**src/rtl/imem_loader.sv**
```systemverilog
// -----------------------------------------------------------------------------
// imem_loader
//
// Program-load and run-control front end for the single-cycle processor.
// A stream of 32-bit instruction words arrives over a valid/ready handshake
// and is written, one word per accepted beat, into consecutive instruction
// memory addresses starting at 0. The processor is held in reset while the
// program loads. The word flagged in_last releases it for exactly RUN_CYCLES
// enabled cycles, after which it is frozen so its state can be inspected.
//
// Parameters
//   ADDR_WIDTH   instruction-memory word-address width (2^ADDR_WIDTH words)
//   RUN_CYCLES   enabled processor cycles after release (>= 1)
//
// Ports
//   clk          system clock, rising edge
//   rst          synchronous active-high reset
//   in_valid     word-stream valid
//   in_data      instruction word
//   in_last      final word of the program (qualified by in_valid)
//   in_ready     word accepted this cycle when in_valid is also high
//   reload       one-cycle request to abandon everything and start a new load
//   imem_we      instruction-memory write enable (same cycle as acceptance)
//   imem_addr    instruction-memory word address
//   imem_wdata   instruction-memory write data
//   cpu_rst      registered reset to the processor
//   cpu_en       processor clock-enable, high only while running
//   words_loaded words accepted in the current load
//   done         run window completed (sticky until reload/rst)
//   overflow     program exceeded memory capacity (sticky until reload/rst)
// -----------------------------------------------------------------------------
module imem_loader #(
   parameter int ADDR_WIDTH = 6,
   parameter int RUN_CYCLES = 50
) (
   input  logic                  clk,
   input  logic                  rst,
   input  logic                  in_valid,
   input  logic [31:0]           in_data,
   input  logic                  in_last,
   output logic                  in_ready,
   input  logic                  reload,
   output logic                  imem_we,
   output logic [ADDR_WIDTH-1:0] imem_addr,
   output logic [31:0]           imem_wdata,
   output logic                  cpu_rst,
   output logic                  cpu_en,
   output logic [ADDR_WIDTH:0]   words_loaded,
   output logic                  done,
   output logic                  overflow
);

   localparam logic [1:0] ST_LOAD = 2'd0;
   localparam logic [1:0] ST_RUN  = 2'd1;
   localparam logic [1:0] ST_HALT = 2'd2;

   // The run counter only ever needs to reach RUN_CYCLES-1.
   localparam int               CNT_W    = (RUN_CYCLES > 1) ? $clog2(RUN_CYCLES) : 1;
   localparam logic [CNT_W-1:0] CNT_LAST = CNT_W'(RUN_CYCLES - 1);

   logic [1:0]       state;
   logic [CNT_W-1:0] cycle_cnt;
   logic             accept;
   logic             at_top;
   logic             run_end;

   // Handshake and write port are purely combinational so a word is written
   // on the same edge that accepts it. Reload masks ready so a word offered
   // alongside a reload is neither written nor counted.
   always_comb begin
      in_ready   = (state == ST_LOAD) && !reload;
      accept     = in_valid && in_ready;
      imem_we    = accept;
      imem_addr  = words_loaded[ADDR_WIDTH-1:0];
      imem_wdata = in_data;
      cpu_en     = (state == ST_RUN);
      at_top     = &words_loaded[ADDR_WIDTH-1:0];
      run_end    = (state == ST_RUN) && (cycle_cnt == CNT_LAST);
   end

   always_ff @(posedge clk) begin
      if (rst || reload) begin
         state        <= ST_LOAD;
         words_loaded <= '0;
         cycle_cnt    <= '0;
         cpu_rst      <= 1'b1;
         done         <= 1'b0;
         overflow     <= 1'b0;
      end else begin
         case (state)
            ST_LOAD: begin
               if (accept) begin
                  words_loaded <= words_loaded + (ADDR_WIDTH+1)'(1);
                  if (in_last) begin
                     state   <= ST_RUN;
                     cpu_rst <= 1'b0;
                  end else if (at_top) begin
                     // Memory is full and the program has not ended: park
                     // with the processor still in reset.
                     state    <= ST_HALT;
                     overflow <= 1'b1;
                  end
               end
            end
            ST_RUN: begin
               cycle_cnt <= cycle_cnt + CNT_W'(1);
               if (run_end) begin
                  state <= ST_HALT;
                  done  <= 1'b1;
               end
            end
            ST_HALT: begin
               // Frozen: cpu_rst keeps whatever value it had on entry.
            end
            default: begin
               state <= ST_HALT;
            end
         endcase
      end
   end

endmodule

```
**config.mk**
```make
export PLATFORM = ihp-sg13g2
export DESIGN_NAME = imem_loader
export DESIGN_NICKNAME = d
export VERILOG_FILES = /design/src/rtl/imem_loader.sv
export SDC_FILE = /design/constraint.sdc
export NUM_CORES = 1
export LEC_CHECK = 0
export BUFFER_PORTS_ARGS = -buffer_cell sg13g2_buf_2
export CELL_PAD_IN_SITES_DETAIL_PLACEMENT = 1
export CELL_PAD_IN_SITES_GLOBAL_PLACEMENT = 1
export CORE_UTILIZATION = 29
export DETAILED_ROUTE_END_ITERATION = 10
export GPL_TIMING_DRIVEN = 0
export HOLD_SLACK_MARGIN = 0.05
export PLACE_DENSITY = 0.85
export SYNTH_ARGS = -nofsm -noshare
export SYNTH_HDL_FRONTEND = slang
export SYNTH_SLANG_ARGS = --single-unit
export TNS_END_PERCENT = 100
```
**constraint.sdc**
```tcl
create_clock -name clk -period 1.3 [get_ports clk]
set_input_delay 0.195 -clock clk [delete_from_list [all_inputs] [get_ports clk]]
set_output_delay 0.195 -clock clk [all_outputs]
set_load 0.01 [all_outputs]
```
==> metrics.txt <==
status complete, no violations; Seq cells post-synth 18; ranking of synthesized cells by area dfrbpq_1 47%, buf_1 15%, nor2_1 6.5%; worst hold slack 0.188 ns; fmax 0.891 GHz; chip width 116 µm; RSZ-0062 raised after global routing false; Routability Congestion 0.537; Tcrit/Tclk final 0.864; Avg Inst Size Synth 14.5 µm²; drt first pass iters 4; CP peak stage delay 0.32 ns; GRT Overall Usage 0.0517; Slew @ Worst Pin 0.355 ns; layout cell share with drive strength beyond 1 0.303; H-tree depth 2; Routed WL 4970 µm; Clock Latency Late Sink 0.19 ns; Clock Tree Root buf_4; Slew headroom 0.859; Worst Path Required 1.35 ns; Yosys top cell by area dfrbpq_1; Synth Warn # 1; antenna violations before repair 0; max-fanout violation count 0; Max clock buf depth 2; crit end category flip-flop; cts hold-fix bufs 0; Stages on worst setup path 4; first-pass GRT wire length 7480 µm; ANT nets after route 0; n_taps 0; DRC 0; setup TNS 0 ns; NumNets Final 248; Die Span Y 116 µm; final core occ 0.430; initial DRC count 40; clock skew 0.00506 ns; filler cell count 472; Cell Pwr Density 437 nW/µm²; startpoint types flip-flop; Seq/Total Area, Yosys 0.467; worst path cell trace nand2_1, nor4_1, a221oi_1, a221oi_1; Core Box Area 6060 µm²; Die Area 13400 µm²; Distinct cells, synth 25; num ports 88; Syn Inst Count 130; worst reg2reg path depth 4; PortBufs 55; Lkg Pwr 205 nW; critical path class flip-flop to flip-flop; Maximum Capacitance Violations 0; area growth from synthesis to layout 38.2%; clk slew on worst S/H paths 0.04 ns; Max VDD drop 2.90 mV; pin count of the biggest net entering global routing 9; setup bufs post-CTS 0; Resize count post-CTS 0; placed wire-length estimate 4240 µm; Worst Hold Class input port to flip-flop; Post-DP Area 2520 µm²; vias in the first global route 1037; final instance area 2610 µm²; Min Clock Period, post-route 1.12 ns; final setup fails 0; DR vias/cell 4.52; WHS Path Cells 2; initial core utilization 0.311; grt total ovfl 0; total CTS buffers 5; DR vias 954; CP bufs+invs 0; Mapped Area 1890 µm²; Largest delay share family, worst path simple AND/OR/NAND/NOR gates; crit path DAT 1.17 ns; Site Rows 20; diode count 0; DR WL/cell 23.6 µm; TritonCTS sink count 18; Slew Limit Fails 0; total power 1.14 mW; most used cell, CP a221oi_1; maximum fanout along the worst path 6; CTS tree done; post-synth top area share 0.467; Hold Fails Final Rpt 0; slowest cell on the critical path nor4_1
registers in the layout, indices dropped and copies added (netlist names):
| name | count |
|---|---|
| words_loaded | 7 |
| cycle_cnt | 6 |
| state | 2 |
| cpu_rst | 1 |
| done | 1 |
| overflow | 1 |
synthesized netlist by cell type:
cell type / count
a21o_1: 1
a21oi_1: 4
a221oi_1: 2
and2_1: 1
buf_1: 40
buf_4: 1
dfrbpq_1: 18
inv_1: 4
nand2_1: 7
nand2b_1: 3
nand3_1: 3
nand4_1: 4
nor2_1: 17
nor2b_1: 1
nor2b_2: 1
nor3_1: 1
nor4_1: 4
nor4_2: 1
o21ai_1: 1
or2_1: 1
or2_2: 1
or3_1: 1
tiehi: 1
xnor2_1: 7
xor2_1: 5
stage by stage:
stage               worst slack (ns)  cells
finish                         0.177    211
global route                  0.0433    211
CTS                            0.149    211
detailed placement             0.116    204
global placement               0.219    202
floorplan                      0.384    147
worst paths after layout:
check                           slack (ns)                      start                    end
worst max-delay path                  0.18  cycle_cnt[0]$_SDFFE_PP0P_  state[1]$_SDFFE_PP0P_
worst min-delay path                  0.19                    in_last  state[1]$_SDFFE_PP0P_
worst max register to register        0.18  cycle_cnt[0]$_SDFFE_PP0P_  state[1]$_SDFFE_PP0P_
worst min register to register        0.29          done$_SDFFE_PP0P_      done$_SDFFE_PP0P_
final cells by class:
cell class	count	area (µm²)	area share
Buffer	41	305	0.117
Tie cell	18	131	0.0501
Sequential cell	18	882	0.338
Inverter	4	21.8	0.00835
Clock buffer	5	72.6	0.0278
Timing Repair Buffer	57	513	0.197
Clock inverter	2	10.9	0.00418
Multi-Input combinational cell	66	671	0.257
report_power, final:
group | switching [mW] | total (mW) | internal, mW
registers | 0.00283 | 0.751 | 0.748
logic | 0.0565 | 0.111 | 0.0546
clock network | 0.132 | 0.278 | 0.146
layer usage:
metal	wire [µm]	vias to the layer above	track usage	share of wire
Metal5	0	-	0	0
Metal2	2950	408	0.143	0.59
Metal4	15	0	0	0.0030
Metal3	2000	4	0.0733	0.40
Metal1	-	542	-	-
kinds of logic (layout without fill, tap and decap cells):
logic type	count (synthesis)	after routing	share of synthesized area
DFF	18	18	0.467
and+or+nand+nor	46	46	0.217
other	1	18	0.00385
AOI/OAI and AO/OA	8	8	0.0462
buffers and inverters	45	109	0.173
xor gates and xnor gates	12	12	0.0923
layout by cell type (no fill, tap or decap):
cell type   n
nand2_1     7
nand4_1     4
nor4_1      4
and2_1      1
buf_1      42
nand3_1     3
nor3_1      1
nor4_2      1
nor2b_2     1
xor2_1      5
nor2_1     17
a21o_1      1
or2_2       1
a221oi_1    2
or3_1       1
o21ai_1     1
or2_1       1
inv_1       6
tiehi      18
buf_4       6
buf_2      55
dfrbpq_1   18
nand2b_1    3
nor2b_1     1
a21oi_1     4
xnor2_1     7
(Power assumes the default switching activity.)
